**config.mk**
```make
export PLATFORM = asap7
export DESIGN_NAME = dsp_lane_arbiter
export DESIGN_NICKNAME = d
export VERILOG_FILES = /design/src/rtl/npu_pkg.sv /design/src/rtl/dsp_lane_arbiter_rr_pick.sv /design/src/rtl/dsp_lane_arbiter.sv
export SDC_FILE = /design/constraint.sdc
export NUM_CORES = 1
export LEC_CHECK = 0
export ABC_AREA = 1
export BUFFER_PORTS_ARGS = -buffer_cell BUFx2_ASAP7_75t_R
export CORE_AREA = 1 1 42.7 42.9
export CORNER = BC
export DETAILED_ROUTE_END_ITERATION = 7
export DIE_AREA = 0 0 43.7 43.9
export GPL_ROUTABILITY_DRIVEN = 0
export MAX_ROUTING_LAYER = M5
export SYNTH_ARGS = -nofsm -noshare
export SYNTH_HDL_FRONTEND = slang
export SYNTH_SLANG_ARGS = --single-unit
export TNS_END_PERCENT = 1
```
**constraint.sdc**
```tcl
# times in ps, capacitances in fF
create_clock -name clk -period 510 [get_ports clk]
set_clock_uncertainty 15 [all_clocks]
set_input_delay 102 -clock clk [delete_from_list [all_inputs] [get_ports clk]]
set_output_delay 102 -clock clk [all_outputs]
set_load 0.5 [all_outputs]
```
**src/rtl/npu_pkg.sv**
```systemverilog
// Shared NPU definitions for the DSP lane arbiter: lane geometry of the
// multiplier pool and the arbiter FSM state encoding.
package npu_pkg;

    localparam int DSP_DATA_W    = 18;
    localparam int DSP_OUT_W     = 37;
    localparam int NUM_DSP_LANES = 5;

    typedef enum logic [1:0] {
        IDLE,
        OWN,
        DRAIN
    } arb_state_t;

endpackage

```
**src/rtl/dsp_lane_arbiter_rr_pick.sv**
```systemverilog
// rr_pick: combinational round-robin picker. Chooses the first active request
// after i_last_owner (wrapping), so the previous owner always ranks last.
module rr_pick #(
    parameter int N  = 4,
    parameter int IW = $clog2(N)
) (
    input  logic [N-1:0]  i_req,
    input  logic [IW-1:0] i_last_owner,
    output logic [N-1:0]  o_onehot,
    output logic [IW-1:0] o_idx,
    output logic          o_any
);

    int unsigned w_pos;
    logic        w_found;

    // Scan N positions starting one past the last owner; first hit wins.
    // NOTE: every variable written here gets a default first, so no path leaves one unassigned (no latch).
    always_comb begin
        o_onehot = '0;
        o_idx    = '0;
        w_found  = 1'b0;
        w_pos    = 0;
        for (int k = 1; k <= N; k++) begin
            w_pos = (32'(i_last_owner) + 32'(k)) % 32'(N);
            if (!w_found && i_req[IW'(w_pos)]) begin
                o_onehot[IW'(w_pos)] = 1'b1;
                o_idx                = IW'(w_pos);
                w_found              = 1'b1;
            end
        end
    end

    assign o_any = |i_req;

endmodule

```
**src/rtl/dsp_lane_arbiter.sv**
```systemverilog
// dsp_lane_arbiter: shares the DSP multiplier lane pool between NUM_REQ
// requesters with a locked round-robin grant. The owner's operands are
// registered onto the DSP inputs; products return to everyone with a one-hot
// rsp_valid tag aligned to DSP_LAT.
// Optional feature macro: DSP_ARB_STATS_EN adds stat_clr/stat_busy/stat_wait.
module dsp_lane_arbiter
    import npu_pkg::*;
#(
    parameter int NUM_REQ   = 4,
    parameter int NUM_LANES = NUM_DSP_LANES,
    parameter int DATA_W    = DSP_DATA_W,
    parameter int OUT_W     = DSP_OUT_W,
    parameter int DSP_LAT   = 1
) (
    input  logic                                clk,
    input  logic                                rst_n,
    input  logic [NUM_REQ-1:0]                  req,
    input  logic [NUM_REQ-1:0]                  req_ce,
    input  logic [NUM_REQ*NUM_LANES*DATA_W-1:0] req_a,
    input  logic [NUM_REQ*NUM_LANES*DATA_W-1:0] req_b,
    output logic [NUM_REQ-1:0]                  gnt,
    output logic [NUM_LANES*DATA_W-1:0]         dsp_a,
    output logic [NUM_LANES*DATA_W-1:0]         dsp_b,
    output logic                                dsp_ce,
    input  logic [NUM_LANES*OUT_W-1:0]          dsp_out,
    output logic [NUM_LANES*OUT_W-1:0]          rsp_data,
    output logic [NUM_REQ-1:0]                  rsp_valid,
    output logic                                busy
`ifdef DSP_ARB_STATS_EN
    ,
    input  logic                                stat_clr,
    output logic [31:0]                         stat_busy,
    output logic [31:0]                         stat_wait
`endif
);

    localparam int IDX_W   = $clog2(NUM_REQ);
    localparam int SLICE_W = NUM_LANES * DATA_W;
    localparam int CNT_W   = $clog2(DSP_LAT + 2);

    arb_state_t         r_state, w_state_nxt;
    logic [NUM_REQ-1:0] r_gnt, w_gnt_nxt;
    logic [IDX_W-1:0]   r_owner, w_owner_nxt;   // current owner, or last owner when idle
    logic [CNT_W-1:0]   r_drain_cnt, w_drain_cnt_nxt;
    logic [SLICE_W-1:0] r_dsp_a, r_dsp_b, w_dsp_a_nxt, w_dsp_b_nxt;
    logic               r_dsp_ce, w_dsp_ce_nxt;
    logic [NUM_REQ-1:0] r_tag [DSP_LAT+1];

    logic [NUM_REQ-1:0] w_pick_onehot;
    logic [IDX_W-1:0]   w_pick_idx;
    logic               w_pick_any;
    logic [SLICE_W-1:0] w_slice_a [NUM_REQ];
    logic [SLICE_W-1:0] w_slice_b [NUM_REQ];

    for (genvar g = 0; g < NUM_REQ; g++) begin : g_slice
        assign w_slice_a[g] = req_a[g*SLICE_W +: SLICE_W];
        assign w_slice_b[g] = req_b[g*SLICE_W +: SLICE_W];
    end

    rr_pick #(
        .N  (NUM_REQ),
        .IW (IDX_W)
    ) u_rr_pick (
        .i_req        (req),
        .i_last_owner (r_owner),
        .o_onehot     (w_pick_onehot),
        .o_idx        (w_pick_idx),
        .o_any        (w_pick_any)
    );

    // Next-state and registered-output logic of the IDLE/OWN/DRAIN FSM.
    always_comb begin
        w_state_nxt     = r_state;
        w_gnt_nxt       = r_gnt;
        w_owner_nxt     = r_owner;
        w_drain_cnt_nxt = r_drain_cnt;
        w_dsp_a_nxt     = r_dsp_a;
        w_dsp_b_nxt     = r_dsp_b;
        w_dsp_ce_nxt    = 1'b0;
        unique case (r_state)
            IDLE: begin
                if (w_pick_any) begin
                    w_gnt_nxt   = w_pick_onehot;
                    w_owner_nxt = w_pick_idx;
                    w_state_nxt = OWN;
                end
            end
            OWN: begin
                if (req[r_owner]) begin
                    w_dsp_a_nxt  = w_slice_a[r_owner];
                    w_dsp_b_nxt  = w_slice_b[r_owner];
                    w_dsp_ce_nxt = req_ce[r_owner];
                end else begin
                    // Release: an operand presented with the dropping req is not issued.
                    w_gnt_nxt       = '0;
                    w_dsp_a_nxt     = '0;
                    w_dsp_b_nxt     = '0;
                    w_drain_cnt_nxt = '0;
                    w_state_nxt     = DRAIN;
                end
            end
            DRAIN: begin
                // Stay DSP_LAT+1 cycles so every in-flight product is tagged out.
                if (r_drain_cnt == CNT_W'(DSP_LAT)) begin
                    w_state_nxt = IDLE;
                end else begin
                    w_drain_cnt_nxt = r_drain_cnt + 1'b1;
                end
            end
            default: begin
                w_state_nxt = IDLE;
                w_gnt_nxt   = '0;
            end
        endcase
    end

    // FSM state, grant, owner pointer and DSP input registers.
    // NOTE: sequential state uses non-blocking assignments so every register samples pre-edge values.
    always_ff @(posedge clk or negedge rst_n) begin
        if (!rst_n) begin
            r_state     <= IDLE;
            r_gnt       <= '0;
            r_owner     <= '0;
            r_drain_cnt <= '0;
            r_dsp_a     <= '0;
            r_dsp_b     <= '0;
            r_dsp_ce    <= 1'b0;
        end else begin
            r_state     <= w_state_nxt;
            r_gnt       <= w_gnt_nxt;
            r_owner     <= w_owner_nxt;
            r_drain_cnt <= w_drain_cnt_nxt;
            r_dsp_a     <= w_dsp_a_nxt;
            r_dsp_b     <= w_dsp_b_nxt;
            r_dsp_ce    <= w_dsp_ce_nxt;
        end
    end

    // One-hot owner tag follows each issued operand through the DSP pipeline.
    // NOTE: this small pipeline is reset, unlike a data memory, so a reset drops every in-flight tag.
    always_ff @(posedge clk or negedge rst_n) begin
        if (!rst_n) begin
            for (int i = 0; i <= DSP_LAT; i++) r_tag[i] <= '0;
        end else begin
            r_tag[0] <= r_gnt & req_ce & req;
            for (int i = 1; i <= DSP_LAT; i++) r_tag[i] <= r_tag[i-1];
        end
    end

`ifdef DSP_ARB_STATS_EN
    logic [31:0] r_stat_busy, r_stat_wait;

    // Saturating activity counters; a clear beats a same-cycle increment.
    always_ff @(posedge clk or negedge rst_n) begin
        if (!rst_n) begin
            r_stat_busy <= '0;
            r_stat_wait <= '0;
        end else if (stat_clr) begin
            r_stat_busy <= '0;
            r_stat_wait <= '0;
        end else begin
            if (r_dsp_ce && (r_stat_busy != '1)) r_stat_busy <= r_stat_busy + 1'b1;
            if ((|(req & ~r_gnt)) && (r_stat_wait != '1)) r_stat_wait <= r_stat_wait + 1'b1;
        end
    end

    assign stat_busy = r_stat_busy;
    assign stat_wait = r_stat_wait;
`endif

    assign gnt       = r_gnt;
    assign dsp_a     = r_dsp_a;
    assign dsp_b     = r_dsp_b;
    assign dsp_ce    = r_dsp_ce;
    assign rsp_data  = dsp_out;
    assign rsp_valid = r_tag[DSP_LAT];
    assign busy      = (r_state != IDLE);

    // The grant must never name more than one requester.
    a_gnt_onehot: assert property (@(posedge clk) disable iff (!rst_n) $onehot0(r_gnt));

endmodule

```
After elaboration in Yosys (flattened, before gate mapping) --
Cells that the tools add are included.
Storage, ports and cells: register bits 199, word-level logic and storage cells 107
Cells by class: magnitude comparators 10, muxes and demuxes 51, bitwise logic cells 7, reductions and logical operators 18, equality and inequality tests 7, add/subtract/negate cells 5
Operator list (count):
- two-way mux 90 bit | 6
- binary-select mux 90 bit (select 2 bit) | 2
- two-way mux 4 bit | 6
- two-way mux 2 bit | 9
- < comparator 2 x 3 -> 1 bit (second input constant) | 5
- two-way mux 1 bit | 15
- binary-select mux 1 bit (select 2 bit) | 6
- bitwise OR 4 bit | 3
- case mux 4 bit (3 select lines) | 1
- AND reduction 3 bit | 3
- AND 4 bit | 2
- demux 1 bit (select 2 bit) | 4
- >= comparator 2 x 1 -> 1 bit (second input constant) | 4
- logical AND 1 bit | 7
- adder 2 x 1 -> 2 bit (second input constant) | 3
- != test 2 bit (second input constant) | 3
- case mux 2 bit (3 select lines) | 1
- adder 2 bit (second input constant) | 2
- == test 2 x 1 -> 1 bit (second input constant) | 2
- case mux 2 bit (2 select lines) | 1
- nonzero test 2 bit | 2
- OR reduction 4 bit | 1
- >= comparator 3 bit (second input constant) | 1
- zero test 1 bit | 3
- other kinds (6) | 6

Depth between registers and ports, before layout --
Gate-level depths: netlist of the first run.
depth after elaboration 15, depth in mapped cells 11, mapped depth without buffers 10

Cells and area by module --
A second synthesis of the first run with hierarchy kept.
Second synthesis, totals: cell total of the unflattened synthesis 2335, area, all modules 258.985 um^2
By module, submodules not included:
- dsp_lane_arbiter | sequential area each 75.437 um^2, cells an instance 2263, instances 1, area each 251.097 um^2
- rr_pick | sequential area each 0.000 um^2, cells an instance 72, instances 1, area each 7.888 um^2

Worst setup path before layout of the first run --
Ideal clock, no wire load.
path type input -> register, start point input req[3], end point register r_owner[1], stages 8, slack 257.7 ps, arrival time 222.2 ps, cell sequence NAND2x1 -> INVx1 -> OAI21x1 -> NAND2x2 -> NOR2x2 -> AOI21x1 -> AND2x2 -> AOI21x1
Between the ends: longest elaborated chain between the ends 12
Ends and longest elaborated chain:
- start: declaration | line dsp_lane_arbiter.sv:17 | input logic [NUM_REQ-1:0] req,
- binary-select mux 1 bit (select 2 bit) | line dsp_lane_arbiter_rr_pick.sv:26 | if (!w_found && i_req[IW'(w_pos)]) begin
- two-way mux 1 bit (not written as such) | line dsp_lane_arbiter_rr_pick.sv:26
- two-way mux 1 bit | line dsp_lane_arbiter_rr_pick.sv:26
- zero test 1 bit | line dsp_lane_arbiter_rr_pick.sv:26
- logical AND 1 bit | line dsp_lane_arbiter_rr_pick.sv:26
- two-way mux 1 bit | line dsp_lane_arbiter_rr_pick.sv:26
- zero test 1 bit | line dsp_lane_arbiter_rr_pick.sv:26
- logical AND 1 bit | line dsp_lane_arbiter_rr_pick.sv:26
- two-way mux 1 bit | line dsp_lane_arbiter_rr_pick.sv:26
- zero test 1 bit | line dsp_lane_arbiter_rr_pick.sv:26
- logical AND 1 bit | line dsp_lane_arbiter_rr_pick.sv:26
- two-way mux 2 bit | line dsp_lane_arbiter_rr_pick.sv:26
- end signal: assignment | line dsp_lane_arbiter.sv:131 | r_owner <= w_owner_nxt;
- end: declaration | line dsp_lane_arbiter.sv:43 | logic [IDX_W-1:0] r_owner, w_owner_nxt;
Parallel ways exist; a longest one is shown, timed or not. The select of a mux whose other input is x is not followed. A chain may end at the register's enable or synchronous reset.

Worst setup path in the final report of the first run --
start point register r_owner[0], end point register r_dsp_b[15] (netlist: dsp_b[15])
Between the ends: longest elaborated chain between the ends 5
Ends and longest elaborated chain:
- NOT 2 -> 3 bit (not written as such) | line dsp_lane_arbiter.sv:91 | w_dsp_b_nxt = w_slice_b[r_owner];
- binary-select mux 90 bit (select 2 bit) | line dsp_lane_arbiter.sv:91
- two-way mux 90 bit (not written as such) (2 in a row) | line dsp_lane_arbiter.sv:91
- two-way mux 90 bit * | line dsp_lane_arbiter.sv:89 | if (req[r_owner]) begin
- end signal: assignment | line dsp_lane_arbiter.sv:134 | r_dsp_b <= w_dsp_b_nxt;
- end: declaration | line dsp_lane_arbiter.sv:45 | logic [SLICE_W-1:0] r_dsp_a, r_dsp_b, w_dsp_a_nxt, w_dsp_b_nxt;
Mark *: on every way between the ends. The rest lies on a longest branch, timed or not. The select of a mux whose other input is x is not followed.

==> qor.yml, run 1 <==
outcome:
  status: "finished, final reports clean"
global_routing:
  grt_use_total_pct: 9.57
  grt_overflow: 0
  grt_pass1_wl_mm: 15.8
  grt_max_degree: 67
  grt_pass1_vias: 18700
cells_and_area:
  drive_above_1_share_pct: 42.1
  nets: 3329
  syn_to_final_growth_pct: 38.7
  antenna_cells: 0
  finalNonFillerCells: 2813
setup_path:
  r2r-end: "dsp_b[15]"
  r2r-start: "r_owner[0]"
  rrSetupSlack_ps: 128
  critPathKind: "register to register"
  endpoint_kind: "register"
  arrival_ps: 428
  ff2ff_path_depth: 6
  setup.worst_path.start: "r_owner[0]"
  worstSetupEndpoint: "dsp_b[15]"
  required_ps: 557
  startpoint_type: "register"
  crit_fanout: 60
route:
  drc_errors: 0
  wl_m4_mm: 2.72
  highest_layer: "M5"
  drt-total-wl_mm: 12.2
  dr_wl_m3_mm: 4.29
  vias: 20500
  via_per_inst: 7.29
  wl_m2_mm: 4.07
  drtAntennaViolNets: 0
  dr.first_iter.drc_count: 666
  drtPass1Iterations: 4
  wl_per_cell_um: 4.34
pwr:
  power_frac_comb_pct: 58.4
  p_clk_share_pct: 15.0
  totalPowerFinal_w: 0.00442
  power.switching_w: 0.00189
  vdd_ir_drop_max_mv: 4.61
  p_seq_share_pct: 26.5
  p_leak_nw: 122
  powerDensity_nw_per_um2: 15900
  switching_share_pct: 42.8
  internal_power_w: 0.00253
synthesis:
  synth_top_cell_by_area: "DFFASRHQNx1"
  synth_area_um2: 200
  ys_seq_area_share_pct: 37.8
  ys_top_cells_by_area: "DFFASRHQNx1 38%, AO221x1 13%, AO22x1 12%"
  synth_cell_types: 25
  synth-seq-cells: 199
  syn_area_per_cell_um2: 0.130
  yosys_warnings: 1
  synthCells: 1542
  yosys.area.top_type_share_pct: 37.8
timing:
  max_freq_ghz: 2.62
  setup_viol: 0
  hold_viol: 0
  finalCritPeriodShare_pct: 74.8
  worst_slack_ps: 128
  timing.max_slew.rel_slack_pct: 40.8
  final_max_slew_viol_count: 0
  max_slew.worst_pin.slew_ps: 189
  rsz0062_at_grt: "no"
  min_period_ps: 382
  fin_setup_tns_ps: 0
floorplanning:
  die_area_um2: 1920
  die_x_um: 43.7
  core_area_um2: 1730
  pin_count: 1290
  rows: 154
  fp.dieH_um: 43.9
  start_util_pct: 11.5
worst_hold_path:
  hp-class: "register to register"
flow_run:
  drv_cap: 0
clock_network:
  cts_setup_buffers: 0
  cts_buffers: 17
  tritoncts: "built"
  clock-sinks: 199
  holdBufCountCts: 0
  cts_resized: 0
  clockBufferDepth: 2
  htreeDepth: 4
  cts-root-buf: "BUFx8"
  clk_pin_slew_worst_paths_ps: 14
  clk_latency_ps: 71
placement:
  dp_hpwl_mm: 10.3
  preCtsSetupSlack_ps: 161
  io_buffers: 919
  dp_cells: 2781
[cell usage after synthesis]
cell           n
DFFASRHQNx1  199
NOR2x2         2
BUFx12f        1
OAI21x1       15
AOI21x1        8
TIEHIx1        1
BUFx6f         2
NAND3x1        5
AND3x1         5
AO221x1      180
INVx2          3
NAND2x2        3
NOR2x1       200
AND2x2         4
BUFx2        289
OR4x1          1
NOR3x1         1
AO21x1       184
OA21x2         6
BUFx3         20
AO22x1       182
INVx1        211
XOR2x1         1
AOI221x1       1
NAND2x1       18
[worst max-delay path: stages (launching register included)]
cell and delay [ps]:
DFFASRHQNx1 100, NAND2x2 37, INVx3 33, BUFx6f 31
AO22x1 47, AO221x1 23, AO21x1 16
[cells by family after synthesis]
kind of cell / count (synthesis) / share of synthesized area [%]
AOI/OAI and AO/OA: 576 / 34.9
DFF: 199 / 37.8
xor gates and xnor gates: 1 / 0.0876
buffers and inverters: 526 / 16.4
other: 1 / 0.0219
and+or+nand+nor: 239 / 10.8
[power groups by stage]
stage	combinational, W	clock, W	sequential, W
2_1_floorplan	0.00190	0	0.00113
3_3_place_gp	0.00258	0	0.00118
3_5_place_dp	0.00260	0	0.00118
4_1_cts	0.00260	0.000687	0.00117
5_1_grt	0.00273	0.000700	0.00119
6_report	0.00258	0.000664	0.00117
[per-layer routing]
metal / vias to the layer above / global-route usage, %
M6: 0 / -
M7: - / -
M5: 0 / 4.10
M3: 2273 / 10.9
M4: 915 / 7.01
M1: 6787 / -
M2: 10500 / 15.2
[layout by cell type, fill, tap and decap left out, types with 3 or more instances in the layout]
cell type	n
AND2x2	4
AND3x1	5
AO21x1	184
AO221x1	180
AO22x1	182
AOI21x1	8
BUFx16f	16
BUFx2	918
BUFx3	35
BUFx6f	13
CKINVDCx8	5
DFFASRHQNx1	199
INVx1	210
INVx11	3
INVx2	3
INVx5	6
NAND2x1	18
NAND2x2	3
NAND3x1	5
NOR2x1	196
NOR2x2	6
OA21x2	6
OAI21x1	15
TIEHIx1	199
[area by class of cell]
type,count,area [um2]
Fill cell,7061,1450
Multi-Input combinational cell,816,91.8
Sequential cell,199,75.4
Timing Repair Buffer,967,72.0
Tap cell,386,11.3
Inverter,214,9.43
Tie cell,199,8.70
Clock buffer,17,5.31
Clock inverter,15,3.13
[sequential cells by signal, indices dropped and copies added, names as in the netlist]
register	count
dsp_b	90
r_state	2
r_drain_cnt	2
dsp_a	90
gnt	4
rsp_valid	4
r_tag	4
r_owner	2
dsp_ce	1
[worst min-delay path by stage]
stage	start	endpoint	slack, ps	cells past startpoint
2_1_floorplan	r_tag[4]	rsp_valid[0]	16	1
3_3_place_gp	r_tag[7]	rsp_valid[3]	17	1
3_5_place_dp	r_tag[7]	rsp_valid[3]	17	1
4_1_cts	r_tag[5]	rsp_valid[1]	11	1
5_1_grt	r_tag[5]	rsp_valid[1]	15	1
6_report	r_tag[5]	rsp_valid[1]	13	1
[through the flow]
stage | utilization, % | hold slack (ps) | instance area (um2)
finish | 16.0 | 12.8 | 277
global route | 16.0 | 14.7 | 277
CTS | 16.0 | 11.2 | 277
detailed placement | 15.5 | 17.1 | 269
global placement | 15.5 | 17.4 | 269
floorplan | - | 15.8 | 208
(Power assumes the default switching activity.)
==> inputs of run 2 (changes only) <==
--- a/config.mk
+++ b/config.mk
@@ -5,12 +5,12 @@
 export SDC_FILE = /design/constraint.sdc
 export NUM_CORES = 1
 export LEC_CHECK = 0
-export ABC_AREA = 1
+export ABC_AREA = 0
 export BUFFER_PORTS_ARGS = -buffer_cell BUFx2_ASAP7_75t_R
-export CORE_AREA = 1 1 42.7 42.9
+export CORE_AREA = 1 1 43.7 43.9
 export CORNER = BC
 export DETAILED_ROUTE_END_ITERATION = 7
-export DIE_AREA = 0 0 43.7 43.9
+export DIE_AREA = 0 0 44.7 44.9
 export GPL_ROUTABILITY_DRIVEN = 0
 export MAX_ROUTING_LAYER = M5
 export SYNTH_ARGS = -nofsm -noshare
==> constraint.sdc (replaced) <==
# times in ps, capacitances in fF
create_clock -name clk -period 400 [get_ports clk]
set_clock_uncertainty 15 [all_clocks]
set_input_delay 80 -clock clk [delete_from_list [all_inputs] [get_ports clk]]
set_output_delay 80 -clock clk [all_outputs]
set_load 0.5 [all_outputs]
==> run 2 against run 1 <==
  * Sequential share of layout area is 4.1 points lower
  * Hold slack better by 3.1 ps
  * Power is 49% higher
  * Sequential power is 13% higher
  * Sequential cell count stayed put
  * Clock power is 52% higher
  * Via count is 24% higher
  * Die area is 4.6% higher
  * Synthesized cell count is 49% higher
==> qor.yml, run 2 <==
outcome:
  status: "finished, final reports clean"
synthesis:
  synth-seq-cells: 199
  ys_top_cells_by_area: "DFFASRHQNx1 30%, OA211x2 17%, NAND2x1 13%"
  synth_commonest_cells: "563 x INVx1, 363 x NAND2x1, 363 x OA211x2"
  synth_comb_area_leader: "compound AO/OA/AOI/OAI gates"
  synth_area_um2: 250
  synth_ff_type: "DFFASRHQNx1"
  synth_adder_area_share_pct: 0
  ys_seq_area_share_pct: 30.2
  synth_top_cell_by_area: "DFFASRHQNx1"
  yosysMostFrequentCell: "INVx1"
  yosys.area.top_type_share_pct: 30.2
  async_flop_share_pct: 100
  yosys_warnings: 1
  synth-simple-area-share_pct: 21.3
  synth_compound_area_share_pct: 27.1
  synthCells: 2295
  synthXorXnorAreaFrac_pct: 0
  syn_area_per_cell_um2: 0.109
  synth_cell_types: 30
cells_and_area:
  layout_common_cells: "918 x BUFx2, 562 x INVx1, 363 x OA211x2"
  antenna_cells: 0
  multi_input_area_um2: 121
  n_fill_cell: 7883
  nets: 4036
  syn_to_final_growth_pct: 30.7
  design_area_um2: 326
  final-seq-area_um2: 75.4
  layout_commonest_cell: "BUFx2"
  finalNonFillerCells: 3530
  drive_above_1_share_pct: 45.0
flow_run:
  drv_cap: 0
setup_path:
  critPathKind: "register to register"
  arrival_ps: 365
  path_buf_inv: 1
  ff2ff_path_depth: 4
  critical-path-max-stage-delay_ps: 86
  path_delay_family: "compound AO/OA/AOI/OAI gates"
  r2r-end: "dsp_b[0]"
  required_ps: 429
  startpoint_type: "register"
  cp_slowest_cell: "OA211x2"
  crit_fanout: 74
  rrSetupSlack_ps: 64
  endpoint_kind: "register"
  r2r-start: "r_owner[1]"
  path_cells: "BUFx6f > OA211x2 > OR4x1 > OAI21x1"
clock_network:
  clock-sinks: 199
  tritoncts: "built"
  cts_resized: 0
  clk_latency_ps: 63
  holdBufCountCts: 0
  cts-root-buf: "BUFx16f"
  cts_setup_buffers: 0
  clk_pin_slew_worst_paths_ps: 14
  htreeDepth: 4
  clockBufferDepth: 2
  cts_buffers: 17
placement:
  postPlaceCellArea_um2: 315
  io_buffers: 919
  dp_hpwl_mm: 12.7
  dp_cells: 3498
floorplanning:
  core_area_um2: 1820
  die_x_um: 44.7
  die_area_um2: 2010
  pin_count: 1290
  start_util_pct: 13.7
  fp.dieH_um: 44.9
  rows: 158
global_routing:
  grt_max_degree: 111
  grt_overflow: 0
  grt_pass1_wl_mm: 19.1
  grt_use_total_pct: 11.1
  grt_pass1_vias: 22700
timing:
  fin_setup_tns_ps: 0
  rsz0062_at_grt: "no"
  final_max_slew_viol_count: 0
  finalCritPeriodShare_pct: 84.1
  max_slew.worst_pin.slew_ps: 286
  timing.max_slew.rel_slack_pct: 10.6
  min_period_ps: 336
  setup_viol: 0
  hold_viol: 0
  hold_ws_ps: 15.9
  max_freq_ghz: 2.97
route:
  drc_errors: 0
  wl_per_cell_um: 4.22
  drt-total-wl_mm: 14.9
  vias: 25400
  dr.first_iter.drc_count: 671
  via_per_inst: 7.19
  drtPass1Iterations: 4
  drtAntennaViolNets: 0
worst_hold_path:
  hold_depth: 2
  min_from: "req_ce[1]"
  min_to: "r_tag[5]"
  hp-class: "input pin to register"
pwr:
  p_leak_nw: 164
  powerDensity_nw_per_um2: 20200
  vdd_ir_drop_max_mv: 6.63
run 2: changes by cell type after synthesis, moves of 7 or more:
| cell | before | now |
|---|---|---|
| OA211x2 | 0 | 363 |
| INVx1 | 211 | 563 |
| NAND2x1 | 18 | 363 |
| NOR2x1 | 200 | 5 |
| AO221x1 | 180 | 0 |
| AO22x1 | 182 | 2 |
| OR4x1 | 1 | 181 |
| AO21x1 | 184 | 13 |
| OAI21x1 | 15 | 183 |
| BUFx2 | 289 | 350 |
| BUFx6f | 2 | 10 |
| AND2x2 | 4 | 11 |
| AOI21x1 | 8 | 1 |
| BUFx3 | 20 | 13 |
run 2: worst max-delay path by stage:
stage                          start  slack, ps  cells after the start        end
final                     r_owner[1]         64                      4   dsp_b[0]
after global routing      r_owner[1]         58                      4   dsp_b[0]
after CTS                 r_owner[1]         81                      8  dsp_a[17]
after detailed placement      req[1]         65                      7  dsp_a[17]
after global placement        req[1]         66                      7  dsp_a[31]
after floorplan               req[2]        147                      9  dsp_a[79]
run 2: final cells by class:
type	count	area share, %
tap	396	3.54
multi-input combinational	1156	37.1
timing repair buffer	984	22.5
clock inverter	14	1.07
clock buffer	18	2.32
tie	199	2.67
inverter	564	7.58
sequential	199	23.1
run 2: worst register-to-register path, stage by stage, from the launching register on:
cell	delay (ps)
DFFASRHQNx1	64
BUFx6f	29
OA211x2	174
OR4x1	31
OAI21x1	7
run 2: kinds of logic after synthesis:
kind of cell,count (synthesis)
AO/OA/AOI/OAI,581
buffers and inverters,939
flip-flops,199
other,1
AND/OR/NAND/NOR,575
run 2: where the power goes:
group          internal (W)  switching (W)  total [W]
clock              0.000619       0.000394    0.00101
sequential          0.00107       0.000258    0.00132
combinational       0.00196        0.00230    0.00426
run 2: per-stage QoR:
step / total power [W] / worst slack (ps) / util [%]
after floorplan: 0.00457 / 147 / -
after global placement: 0.00557 / 65.9 / 17.3
after detailed placement: 0.00558 / 64.9 / 17.3
after CTS: 0.00661 / 80.9 / 17.9
after global routing: 0.00686 / 58.3 / 17.9
final: 0.00660 / 63.7 / 17.9
run 2: per-layer routing:
metal  part of all wire, %  up-vias  track usage, %  wire [um]
M1                       -     8745               -          -
M2                      33    13400            16.9       4960
M3                      40     2241            14.7       6010
M4                      17      981            6.59       2520
M5                     9.3        0            4.51       1390
M6                       0        0               -          0
M7                       0        -               -          0
==> inputs of run 3 (changes only) <==
--- a/config.mk
+++ b/config.mk
@@ -5,12 +5,12 @@
 export SDC_FILE = /design/constraint.sdc
 export NUM_CORES = 1
 export LEC_CHECK = 0
-export ABC_AREA = 0
+export ABC_AREA = 1
 export BUFFER_PORTS_ARGS = -buffer_cell BUFx2_ASAP7_75t_R
-export CORE_AREA = 1 1 43.7 43.9
+export CORE_AREA = 1 1 42.6 42.8
 export CORNER = BC
 export DETAILED_ROUTE_END_ITERATION = 7
-export DIE_AREA = 0 0 44.7 44.9
+export DIE_AREA = 0 0 43.6 43.8
 export GPL_ROUTABILITY_DRIVEN = 0
 export MAX_ROUTING_LAYER = M5
 export SYNTH_ARGS = -nofsm -noshare
==> constraint.sdc (replaced) <==
# times in ps, capacitances in fF
create_clock -name clk -period 300 [get_ports clk]
set_clock_uncertainty 15 [all_clocks]
set_input_delay 60 -clock clk [delete_from_list [all_inputs] [get_ports clk]]
set_output_delay 60 -clock clk [all_outputs]
set_load 0.5 [all_outputs]
==> run 3 against run 2 <==
  * Die area fell by 4.9%
  * Final area fell by 1.9%
  * Critical path depth rose by 5
  * Power rose by 30%
  * Clock-buffer cell count up 2
  * Via count shrank 8.2%
  * Combinational power increased by 28%
  * Sequential cell count unchanged
  * Critical path type unchanged
  * Largest cell class is now non-clock buffers
  * Highest routed layer unchanged
==> qor.yml, run 3 (synthesis gave the netlist of run 1 again) <==
cells_and_area:
  layout_commonest_cell: "BUFx2"
  antenna_cells: 0
  n_fill_cell: 7132
  finalNonFillerCells: 3375
  nets: 3891
  design_area_um2: 320
  drive_above_1_share_pct: 53.0
  syn_to_final_growth_pct: 60.0
  layout_common_cells: "1448 x BUFx2, 210 x INVx1, 199 x DFFASRHQNx1, 199 x TIEHIx1, 196 x NOR2x1"
setup_path:
  critPathKind: "register to register"
  worstSetupPathDepth: 9
  crit_fanout: 33
  ff2ff_path_depth: 9
  rrSetupSlack_ps: 3
  r2r-start: "r_owner[0]"
  required_ps: 349
  path_buf_inv: 5
  arrival_ps: 347
  endpoint_kind: "register"
  r2r-end: "dsp_b[21]"
  path_cells: "INVx2 > NOR2x2 > BUFx6f > BUFx6f > AO22x1 > AO221x1 > BUFx2 > AO21x1 > BUFx2"
  critical-path-max-stage-delay_ps: 64
  startpoint_type: "register"
  cp_slowest_cell: "DFFASRHQNx1"
  path_delay_family: "buffers and inverters"
route:
  drt-total-wl_mm: 12.8
  dr.first_iter.drc_count: 803
  drtAntennaViolNets: 0
  via_per_inst: 6.90
  drtPass1Iterations: 5
  drc_errors: 0
  vias: 23300
  wl_per_cell_um: 3.79
timing:
  min_period_ps: 297
  timing.max_slew.rel_slack_pct: 66.1
  final_max_slew_viol_count: 0
  max_slew.worst_pin.slew_ps: 108
  fin_setup_tns_ps: 0
  hold_viol: 0
  rsz0062_at_grt: "yes"
  setup_viol: 0
  finalCritPeriodShare_pct: 99.1
  max_freq_ghz: 3.36
clock_network:
  clock-sinks: 199
  tritoncts: "built"
  clk_latency_ps: 70
  cts-root-buf: "BUFx8"
  cts_buffers: 17
  clk_pin_slew_worst_paths_ps: 17
  htreeDepth: 4
  clockBufferDepth: 2
floorplanning:
  die_area_um2: 1910
  die_x_um: 43.6
  pin_count: 1290
  rows: 154
  core_area_um2: 1730
  start_util_pct: 11.6
  fp.dieH_um: 43.8
placement:
  dp_hpwl_mm: 10.7
  postPlaceCellArea_um2: 272
  io_buffers: 919
  dp_cells: 2809
pwr:
  powerDensity_nw_per_um2: 26800
  p_clk_share_pct: 13.1
  vdd_ir_drop_max_mv: 6.51
  p_seq_share_pct: 23.1
  power_frac_comb_pct: 63.8
  power.switching_w: 0.00346
  p_leak_nw: 148
  internal_power_w: 0.00512
  switching_share_pct: 40.3
global_routing:
  grt_pass1_wl_mm: 16.6
  grt_use_total_pct: 10.1
  grt_max_degree: 42
  grt_pass1_vias: 21400
  grt_overflow: 0
worst_hold_path:
  hold_depth: 1
  min_from: "r_tag[4]"
  min_to: "rsp_valid[0]"
  hp-class: "register to register"
flow_run:
  drv_cap: 0
outcome:
  status: "finished, final reports clean"
run 3: metrics by stage:
stage	setup WS, ps	hold WS, ps	power (W)	util (%)
after CTS	2.65	0.0551	0.00863	18.5
final	2.64	16.2	0.00857	18.5
after global placement	30.7	16.5	0.00656	15.7
after global routing	-2.35	7.39	0.00896	18.5
after detailed placement	27.3	16.2	0.00657	15.7
after floorplan	84.5	15.8	0.00514	-
run 3: how the worst max path moves through the flow:
stage / start / endpoint / slack, ps
floorplan: r_owner[0] / r_owner[1] / 84
global placement: r_owner[0] / dsp_b[5] / 31
detailed placement: r_owner[0] / dsp_b[6] / 27
CTS: r_owner[0] / dsp_b[21] / 3
global route: r_owner[0] / dsp_b[21] / -2
finish: r_owner[0] / dsp_b[21] / 3
run 3: final cells by class:
class	count	area (um2)	share of cell area (%)
sequential	199	75.4	23.6
multi-input combinational	816	91.8	28.7
inverter	214	9.43	2.95
tap	386	11.3	3.52
tie	199	8.70	2.72
clock inverter	12	3.02	0.944
timing repair buffer	1529	114	35.7
clock buffer	20	6.01	1.88
run 3: power by group through the flow:
stage,Clock [W],Combinational [W],Sequential (W)
2_1_floorplan,0,0.00322,0.00191
3_3_place_gp,0,0.00455,0.00201
3_5_place_dp,0,0.00457,0.00200
4_1_cts,0.00117,0.00547,0.00199
5_1_grt,0.00119,0.00576,0.00201
6_report,0.00113,0.00547,0.00198
run 3: metal layers:
metal / wire length [um] / GRT usage (%) / vias up
M7: 0 / - / -
M6: 0 / - / 0
M5: 1120 / 3.79 / 0
M4: 2940 / 7.47 / 986
M3: 4480 / 11.7 / 2741
M2: 4230 / 16.0 / 11700
M1: - / - / 7912
run 3: timing repair:
item / 4_1_cts / 5_1_grt
hold buffers: 530 / 0
endpoints found under the setup margin: 0 / 95
endpoints found under the hold margin: 209 / 0
setup buffers: 0 / 4
resized for setup: 0 / 4
